**src/rtl/rc4_pkg.sv**
```systemverilog
// Shared types and constants for the RC4 stream encryptor: controller state
// encoding, S-box geometry and the key-byte selection helper.
package rc4_pkg;

  localparam int S_SIZE            = 256;
  localparam int KEY_BYTES_DEFAULT = 3;
  localparam int KEY_BYTES_MAX     = 32;
  localparam int KEY_MAX_BITS      = 8 * KEY_BYTES_MAX;
  localparam int INIT_CYCLES       = S_SIZE;

  typedef enum logic [4:0] {
    ST_IDLE,
    ST_INIT,
    ST_KSA_RD_I,
    ST_KSA_W_I,
    ST_KSA_J,
    ST_KSA_RD_J,
    ST_KSA_W_J,
    ST_KSA_WR_I,
    ST_KSA_WR_J,
    ST_KSA_NEXT,
    ST_PG_INC,
    ST_PG_RD_I,
    ST_PG_W_I,
    ST_PG_J,
    ST_PG_RD_J,
    ST_PG_W_J,
    ST_PG_WR_I,
    ST_PG_WR_J,
    ST_PG_RD_F,
    ST_PG_W_F,
    ST_PG_IN,
    ST_PG_OUT,
    ST_DONE
  } rc4_state_e;

  // Key byte idx of an nBytes-long key, most significant byte is index 0.
  // The key is passed zero-extended to the widest supported key.
  function automatic logic [7:0] key_byte(input logic [KEY_MAX_BITS-1:0] key,
                                          input int nBytes,
                                          input int idx);
    logic [KEY_MAX_BITS-1:0] shifted;
    shifted = key >> (8 * (nBytes - 1 - idx));
    return shifted[7:0];
  endfunction

endpackage

```
**src/rtl/rc4_stream_encryptor_if.sv**
```systemverilog
// Plaintext-in / ciphertext-out valid/ready stream pair of the encryptor.
// The slave side is the encryptor, the master side is whoever feeds and
// drains it.
interface rc4_stream_encryptor_if;

  logic [7:0] pt_data;
  logic       pt_valid;
  logic       pt_ready;
  logic [7:0] ct_data;
  logic       ct_valid;
  logic       ct_ready;

  modport master (
    output pt_data, pt_valid, ct_ready,
    input  pt_ready, ct_data, ct_valid
  );

  modport slave (
    input  pt_data, pt_valid, ct_ready,
    output pt_ready, ct_data, ct_valid
  );

endinterface

```
**src/rtl/rc4_sbox_ram.sv**
```systemverilog
// 256x8 single-port S-box memory. The read address is registered and the
// read data is registered again, so read data appears two cycles after the
// address is presented. A write lands on the edge where wren_i is high.
module rc4_sbox_ram
  import rc4_pkg::*;
(
  input  logic       clk_i,
  input  logic [7:0] address_i,
  input  logic [7:0] data_i,
  input  logic       wren_i,
  output logic [7:0] q_o
);

  logic [7:0] mem [S_SIZE];
  logic [7:0] addr_q;

  // Write port, address register and output register of the memory.
  always_ff @(posedge clk_i) begin
    if (wren_i) begin
      mem[address_i] <= data_i;
    end
    addr_q <= address_i;
    q_o    <= mem[addr_q];
  end

endmodule

```
**src/rtl/rc4_stream_encryptor.sv**
```systemverilog
// RC4 encryptor: fills the S-box with the identity permutation, runs the
// key-scheduling pass, then produces one keystream byte per plaintext byte
// and emits plaintext XOR keystream. One byte is in flight at a time.
module rc4_stream_encryptor
  import rc4_pkg::*;
#(
  parameter int KEY_BYTES = KEY_BYTES_DEFAULT,
  parameter int LEN_W     = 8
) (
  input  logic                   CLOCK_50,
  input  logic                   reset_n,
  input  logic                   start,
  input  logic [8*KEY_BYTES-1:0] secret_key,
  input  logic [LEN_W-1:0]       msg_len,
  rc4_stream_encryptor_if.slave  stream,
  output logic                   busy,
  output logic                   done
);

  localparam int KIDX_W = (KEY_BYTES > 1) ? $clog2(KEY_BYTES) : 1;

  rc4_state_e             state_q, state_d;
  logic [7:0]             i_q, i_d, j_q, j_d;
  logic [7:0]             si_q, si_d, sj_q, sj_d;
  logic [7:0]             ctData_q, ctData_d;
  logic [LEN_W-1:0]       k_q, k_d, msgLen_q, msgLen_d;
  logic [KIDX_W-1:0]      kidx_q, kidx_d;
  logic [8*KEY_BYTES-1:0] key_q, key_d;

  logic [7:0] ramAddr, ramData, ramQ, keyByte;
  logic       ramWren;

  rc4_sbox_ram u_sbox (
    .clk_i     (CLOCK_50),
    .address_i (ramAddr),
    .data_i    (ramData),
    .wren_i    (ramWren),
    .q_o       (ramQ)
  );

  assign keyByte = key_byte(KEY_MAX_BITS'(key_q), KEY_BYTES, int'(kidx_q));

  assign stream.pt_ready = (state_q == ST_PG_IN);
  assign stream.ct_valid = (state_q == ST_PG_OUT);
  assign stream.ct_data  = ctData_q;
  assign busy            = (state_q != ST_IDLE) && (state_q != ST_DONE);
  assign done            = (state_q == ST_DONE);

  // Controller and datapath registers; reset parks everything in IDLE.
  always_ff @(posedge CLOCK_50 or negedge reset_n) begin
    if (!reset_n) begin
      state_q  <= ST_IDLE;
      i_q      <= '0;
      j_q      <= '0;
      k_q      <= '0;
      kidx_q   <= '0;
      si_q     <= '0;
      sj_q     <= '0;
      ctData_q <= '0;
      key_q    <= '0;
      msgLen_q <= '0;
    end else begin
      state_q  <= state_d;
      i_q      <= i_d;
      j_q      <= j_d;
      k_q      <= k_d;
      kidx_q   <= kidx_d;
      si_q     <= si_d;
      sj_q     <= sj_d;
      ctData_q <= ctData_d;
      key_q    <= key_d;
      msgLen_q <= msgLen_d;
    end
  end

  // Next-state, S-box port control and register updates for every phase.
  always_comb begin
    state_d  = state_q;
    i_d      = i_q;
    j_d      = j_q;
    k_d      = k_q;
    kidx_d   = kidx_q;
    si_d     = si_q;
    sj_d     = sj_q;
    ctData_d = ctData_q;
    key_d    = key_q;
    msgLen_d = msgLen_q;
    ramAddr  = i_q;
    ramData  = i_q;
    ramWren  = 1'b0;

    case (state_q)
      ST_IDLE, ST_DONE: begin
        if (start) begin
          key_d    = secret_key;
          msgLen_d = msg_len;
          i_d      = '0;
          state_d  = ST_INIT;
        end
      end
      ST_INIT: begin
        ramWren = 1'b1;
        i_d     = i_q + 8'd1;
        if (i_q == 8'(INIT_CYCLES - 1)) begin
          j_d     = '0;
          kidx_d  = '0;
          state_d = ST_KSA_RD_I;
        end
      end
      ST_KSA_RD_I: state_d = ST_KSA_W_I;
      ST_KSA_W_I:  state_d = ST_KSA_J;
      ST_KSA_J: begin
        si_d    = ramQ;
        j_d     = j_q + ramQ + keyByte;
        state_d = ST_KSA_RD_J;
      end
      ST_KSA_RD_J: begin
        ramAddr = j_q;
        state_d = ST_KSA_W_J;
      end
      ST_KSA_W_J: begin
        ramAddr = j_q;
        state_d = ST_KSA_WR_I;
      end
      ST_KSA_WR_I: begin
        ramWren = 1'b1;
        ramData = ramQ;
        sj_d    = ramQ;
        state_d = ST_KSA_WR_J;
      end
      ST_KSA_WR_J: begin
        ramWren = 1'b1;
        ramAddr = j_q;
        ramData = si_q;
        state_d = ST_KSA_NEXT;
      end
      ST_KSA_NEXT: begin
        if (i_q == 8'hFF) begin
          i_d     = '0;
          j_d     = '0;
          k_d     = '0;
          state_d = (msgLen_q == '0) ? ST_DONE : ST_PG_INC;
        end else begin
          i_d     = i_q + 8'd1;
          kidx_d  = (kidx_q == KIDX_W'(KEY_BYTES - 1)) ? '0 : kidx_q + KIDX_W'(1);
          state_d = ST_KSA_RD_I;
        end
      end
      ST_PG_INC: begin
        i_d     = i_q + 8'd1;
        state_d = ST_PG_RD_I;
      end
      ST_PG_RD_I: state_d = ST_PG_W_I;
      ST_PG_W_I:  state_d = ST_PG_J;
      ST_PG_J: begin
        si_d    = ramQ;
        j_d     = j_q + ramQ;
        state_d = ST_PG_RD_J;
      end
      ST_PG_RD_J: begin
        ramAddr = j_q;
        state_d = ST_PG_W_J;
      end
      ST_PG_W_J: begin
        ramAddr = j_q;
        state_d = ST_PG_WR_I;
      end
      ST_PG_WR_I: begin
        ramWren = 1'b1;
        ramData = ramQ;
        sj_d    = ramQ;
        state_d = ST_PG_WR_J;
      end
      ST_PG_WR_J: begin
        ramWren = 1'b1;
        ramAddr = j_q;
        ramData = si_q;
        state_d = ST_PG_RD_F;
      end
      ST_PG_RD_F, ST_PG_W_F: begin
        ramAddr = si_q + sj_q;
        state_d = (state_q == ST_PG_RD_F) ? ST_PG_W_F : ST_PG_IN;
      end
      ST_PG_IN: begin
        ramAddr = si_q + sj_q;
        if (stream.pt_valid) begin
          ctData_d = stream.pt_data ^ ramQ;
          state_d  = ST_PG_OUT;
        end
      end
      ST_PG_OUT: begin
        if (stream.ct_ready) begin
          k_d     = k_q + LEN_W'(1);
          state_d = ((k_q + LEN_W'(1)) == msgLen_q) ? ST_DONE : ST_PG_INC;
        end
      end
      default: state_d = ST_IDLE;
    endcase
  end

endmodule

```
**src/flat_wrapper.sv**
```systemverilog
// flat-port wrapper written by rule: the top's interface ports become plain ports
module rc4_stream_encryptor_flat import rc4_pkg::*;
#(
  parameter int KEY_BYTES = KEY_BYTES_DEFAULT,
  parameter int LEN_W     = 8
)
  (CLOCK_50, reset_n, start, secret_key, msg_len, busy, done, stream_pt_data, stream_pt_valid, stream_ct_ready, stream_pt_ready, stream_ct_data, stream_ct_valid);
  rc4_stream_encryptor_if stream_i ();
  input  logic CLOCK_50;
  input  logic reset_n;
  input  logic start;
  input  logic [8*KEY_BYTES-1:0] secret_key;
  input  logic [LEN_W-1:0] msg_len;
  output logic busy;
  output logic done;
  input wire logic [$bits(stream_i.pt_data)-1:0] stream_pt_data;
  input wire logic [$bits(stream_i.pt_valid)-1:0] stream_pt_valid;
  input wire logic [$bits(stream_i.ct_ready)-1:0] stream_ct_ready;
  output wire logic [$bits(stream_i.pt_ready)-1:0] stream_pt_ready;
  output wire logic [$bits(stream_i.ct_data)-1:0] stream_ct_data;
  output wire logic [$bits(stream_i.ct_valid)-1:0] stream_ct_valid;
  assign stream_i.pt_data = stream_pt_data;
  assign stream_i.pt_valid = stream_pt_valid;
  assign stream_i.ct_ready = stream_ct_ready;
  assign stream_pt_ready = stream_i.pt_ready;
  assign stream_ct_data = stream_i.ct_data;
  assign stream_ct_valid = stream_i.ct_valid;
  rc4_stream_encryptor #(.KEY_BYTES(KEY_BYTES), .LEN_W(LEN_W)) u_core (.CLOCK_50(CLOCK_50), .reset_n(reset_n), .start(start), .secret_key(secret_key), .msg_len(msg_len), .stream(stream_i), .busy(busy), .done(done));
endmodule
```
**config.mk**
```make
export PLATFORM = ihp-sg13g2
export DESIGN_NAME = rc4_stream_encryptor_flat
export DESIGN_NICKNAME = d
export VERILOG_FILES = /design/src/rtl/rc4_pkg.sv /design/src/rtl/rc4_stream_encryptor_if.sv /design/src/rtl/rc4_sbox_ram.sv /design/src/rtl/rc4_stream_encryptor.sv /design/src/flat_wrapper.sv
export SDC_FILE = /design/constraint.sdc
export NUM_CORES = 2
export LEC_CHECK = 0
export BUFFER_PORTS_ARGS = -buffer_cell sg13g2_buf_2
export CAP_MARGIN = 15
export CORE_ASPECT_RATIO = 0.75
export CORE_MARGIN = 20
export CORE_UTILIZATION = 31
export CTS_BUF_LIST = sg13g2_buf_4
export DETAILED_ROUTE_END_ITERATION = 8
export PLACE_DENSITY = 0.51
export SYNTH_ARGS = -nofsm -noshare
export SYNTH_HDL_FRONTEND = slang
export SYNTH_SLANG_ARGS = --single-unit
```
**constraint.sdc**
```tcl
create_clock -name CLOCK_50 -period 4.95 [get_ports CLOCK_50]
set_clock_uncertainty 0.2 [all_clocks]
set_input_delay 0.7425 -clock CLOCK_50 [delete_from_list [all_inputs] [get_ports CLOCK_50]]
set_output_delay 0.7425 -clock CLOCK_50 [all_outputs]
set_load 0.05 [all_outputs]
```
==> results_dict.tcl <==
set metrics [dict create \
    yosysMostFrequentCell "dfrbpq_1" \
    dpl_worst_slack_ps 936.6 \
    synthCells 7817 \
    syn_to_final_growth_pct 10.39 \
    cap_violations 0 \
    root_buffer "buf_4" \
    dieArea_sq_mm 0.6727 \
    dr_total_vias 64950 \
    criticalPathCategory "reg -> reg" \
    pwr-share-clk_pct 17.9 \
    power_w 0.04546 \
    synthTopCellsByCount "dfrbpq_1, mux2_1, nand2_1" \
    tns_ps 0 \
    vias_per_cell 6.037 \
    start_util_pct 31.30 \
    cts_tree "built" \
    finalCritPeriodShare_pct 84.36 \
    finalHoldViolCount 0 \
    power_density_mw_per_mm2 218.5 \
    ant_nets 0 \
    report.final.slew_viol_count 0 \
    setup_viol 0 \
    power.share.sequential_pct 57.2 \
    die_y_microns 715.3 \
    grt_pass1_wl_mm 606.8 \
    path_clk_slew_ps 50 \
    min_from "u_core.u_sbox.mem[5][6]" \
    grt.total_usage_pct 7.931 \
    core_sq_mm 0.6022 \
    rows 177 \
    period_minus_slack_ps 4176 \
    outcome "complete, no violations" \
    placed_cells 10040 \
    grt_pass1_vias 70070 \
    synth_mux_area_share_pct 24.16 \
    rsz0062_at_grt "no" \
    synth_top_cell_by_area "dfrbpq_1" \
    arrival_ps 4570 \
    reg2reg_slack_ps 770 \
    dr.pass1.iters 5 \
    crit_fanout 8 \
    antenna_found_initial 7 \
    drv_fanout 0 \
    drt-total-wl_mm 428.2 \
    ys.warnings.count 1 \
    syn-mean-instance-area_sq_um 24.11 \
    cts_buffers 435 \
    yosysTopAreaCellShare_pct 55.90 \
    wl_per_cell_microns 39.81 \
    first_iter_violations 2530 \
    p_sw_w 0.01122 \
    io_pins 57 \
    cts_sinks 2151 \
    reg2reg_from "u_core.si_q[0]" \
    synth_comb_area_leader "multiplexers" \
    swShare_pct 24.68 \
    yosysUniqueCellTypes 45 \
    synthXorXnorAreaFrac_pct 0.4004 \
    grt_max_degree 9 \
    clock_path_buffers 4 \
    drive_gt1_share_pct 6.833 \
    synth_compound_area_share_pct 5.931 \
    min_to "u_core.u_sbox.mem[5][6]" \
    ys_seq_area_share_pct 55.90 \
    timing.rr.end "u_core.u_sbox.mem[21][0]" \
    place_area_sq_mm 0.1994 \
    critPathCaptureType "register" \
    critical_path_required_ps 5350 \
    drc 0 \
    synthTopCellsByArea "dfrbpq_1, mux4_1, mux2_1, o21ai_1, nand2_1" \
    gr-total-overflow 0 \
    peakVddDrop_mv 7.656 \
    hold_class "reg -> reg" \
    power.internal_w 0.03421 \
    reg2reg_depth 13 \
    io_buffers 56 \
    htreeDepth 6 \
    yosys.area_share.simple_pct 6.717 \
    comb_power_share_pct 25.0 \
    cp-start-kind "register" \
    ys.flop_type "dfrbpq_1" \
    place.gp.congestion 0.4654 \
    worst_slack_ps 774.2 \
    fp.dieW_microns 940.4 \
    cts_resized 0 \
    worst_slew_pin_slew_ps 1030 \
    final_cell_area_sq_mm 0.2081 \
    clk_latency_ps 740 \
    nets 10560 \
    n_tap_cell 0 \
    syn_area_sq_mm 0.1885 \
    max_freq_mhz 239.5 \
    dp_hpwl_mm 326.7 \
    finalNonFillerCells 10760 \
    slew-limit-headroom_pct 58.91 \
    ys_ff_latch 2151 \
    leakage_nw 25570 \
    min_path_cells 2 \
]
-- cells in the final DEF, fill, tap and decap left out, drive strengths merged --
| cell | count |
|---|---|
| a21o | 16 |
| a21oi | 121 |
| a221oi | 16 |
| a22oi | 29 |
| and2 | 33 |
| and3 | 11 |
| and4 | 4 |
| antennanp | 1 |
| buf | 1606 |
| dfrbpq | 2151 |
| dlygate4sd3 | 41 |
| inv | 261 |
| mux2 | 1122 |
| mux4 | 661 |
| nand2 | 1094 |
| nand2b | 20 |
| nand3 | 157 |
| nand3b | 8 |
| nand4 | 2 |
| nor2 | 161 |
| nor2b | 30 |
| nor3 | 43 |
| nor4 | 12 |
| o21ai | 1023 |
| or2 | 11 |
| or3 | 6 |
| or4 | 2 |
| tiehi | 2064 |
| xnor2 | 38 |
| xor2 | 14 |
-- metrics by stage --
stage,utilization [%],hold slack (ps)
4_1_cts,34.55,16.15
5_1_grt,34.55,6.316
2_1_floorplan,-,62.05
3_5_place_dp,33.12,75.55
3_3_place_gp,33.12,70.83
6_report,34.55,86.36
-- routing by layer --
layer   up-vias  wire [microns]  track usage [%]  share of wire (%)
Metal3      669          227000            15.57                 53
Metal5        -            1061          0.06343               0.25
Metal1    33740               -                -                  -
Metal2    30510          195200            15.94                 46
Metal4       28            4945          0.08570                1.2
-- state kept, by name (all words and copies together) (netlist names) --
signal                 count
u_core.msgLen_q            8
u_core.j_q                 8
u_core.state_q             5
u_core.kidx_q              2
u_core.u_sbox.q_o          8
u_core.k_q                 8
u_core.sj_q                8
u_core.u_sbox.addr_q       8
u_core.u_sbox.mem       2048
u_core.stream.ct_data      8
u_core.i_q                 8
u_core.si_q                8
u_core.key_q              24
-- logic make-up (layout without fill, tap and decap cells) --
logic type,count (synthesis),after routing
DFF,2151,2151
muxes,1783,1783
and+or+nand+nor,1594,1594
AOI/OAI and AO/OA,1205,1205
buffers and inverters,1031,1908
xor gates and xnor gates,52,52
other,1,2065
-- worst max-delay path, stage by stage, from the launching register on --
cell      delay (ps)
dfrbpq_1         260
nand3_1          150
a221oi_1         320
a221oi_1         110
o21ai_1          260
xor2_1           120
a221oi_1         640
buf_1            420
buf_1            230
buf_1            200
buf_1            170
buf_1            210
nand3_1          500
mux2_1           230
-- worst max path at each step --
stage | cells after the start | end | start
after global routing | 13 | u_core.u_sbox.mem[21][0] | u_core.si_q[0]
after CTS | 13 | u_core.u_sbox.mem[21][0] | u_core.si_q[0]
after global placement | 13 | u_core.u_sbox.mem[21][0] | u_core.si_q[0]
final | 13 | u_core.u_sbox.mem[21][0] | u_core.si_q[0]
after detailed placement | 13 | u_core.u_sbox.mem[21][0] | u_core.si_q[0]
after floorplan | 19 | u_core.u_sbox.mem[84][0] | u_core.sj_q[0]
-- power by group through the flow --
stage / clock network (W) / registers, W / logic [W]
global route: 0.00889 / 0.0261 / 0.0122
finish: 0.00813 / 0.0260 / 0.0113
floorplan: 0 / 0.0260 / 0.00863
global placement: 0 / 0.0263 / 0.0113
CTS: 0.00815 / 0.0260 / 0.0114
detailed placement: 0 / 0.0263 / 0.0114
-- cell type report --
cell class | count | area [sq um]
inverters | 38 | 237.7
repair buffers | 1190 | 9379
fillers | 37460 | 394100
flip-flops and latches | 2151 | 105400
clock buffers | 457 | 6633
multi-input cells | 4634 | 70140
tie cells | 2064 | 14980
diodes | 1 | 5.443
clock inverters | 223 | 1323
-- timing repair --
item | CTS | global route
hold buffers | 41 | 0
setup buffers | 0 | 0
endpoints found under the hold margin | 40 | 0
No activity file was read; power rests on OpenSTA's default activity.
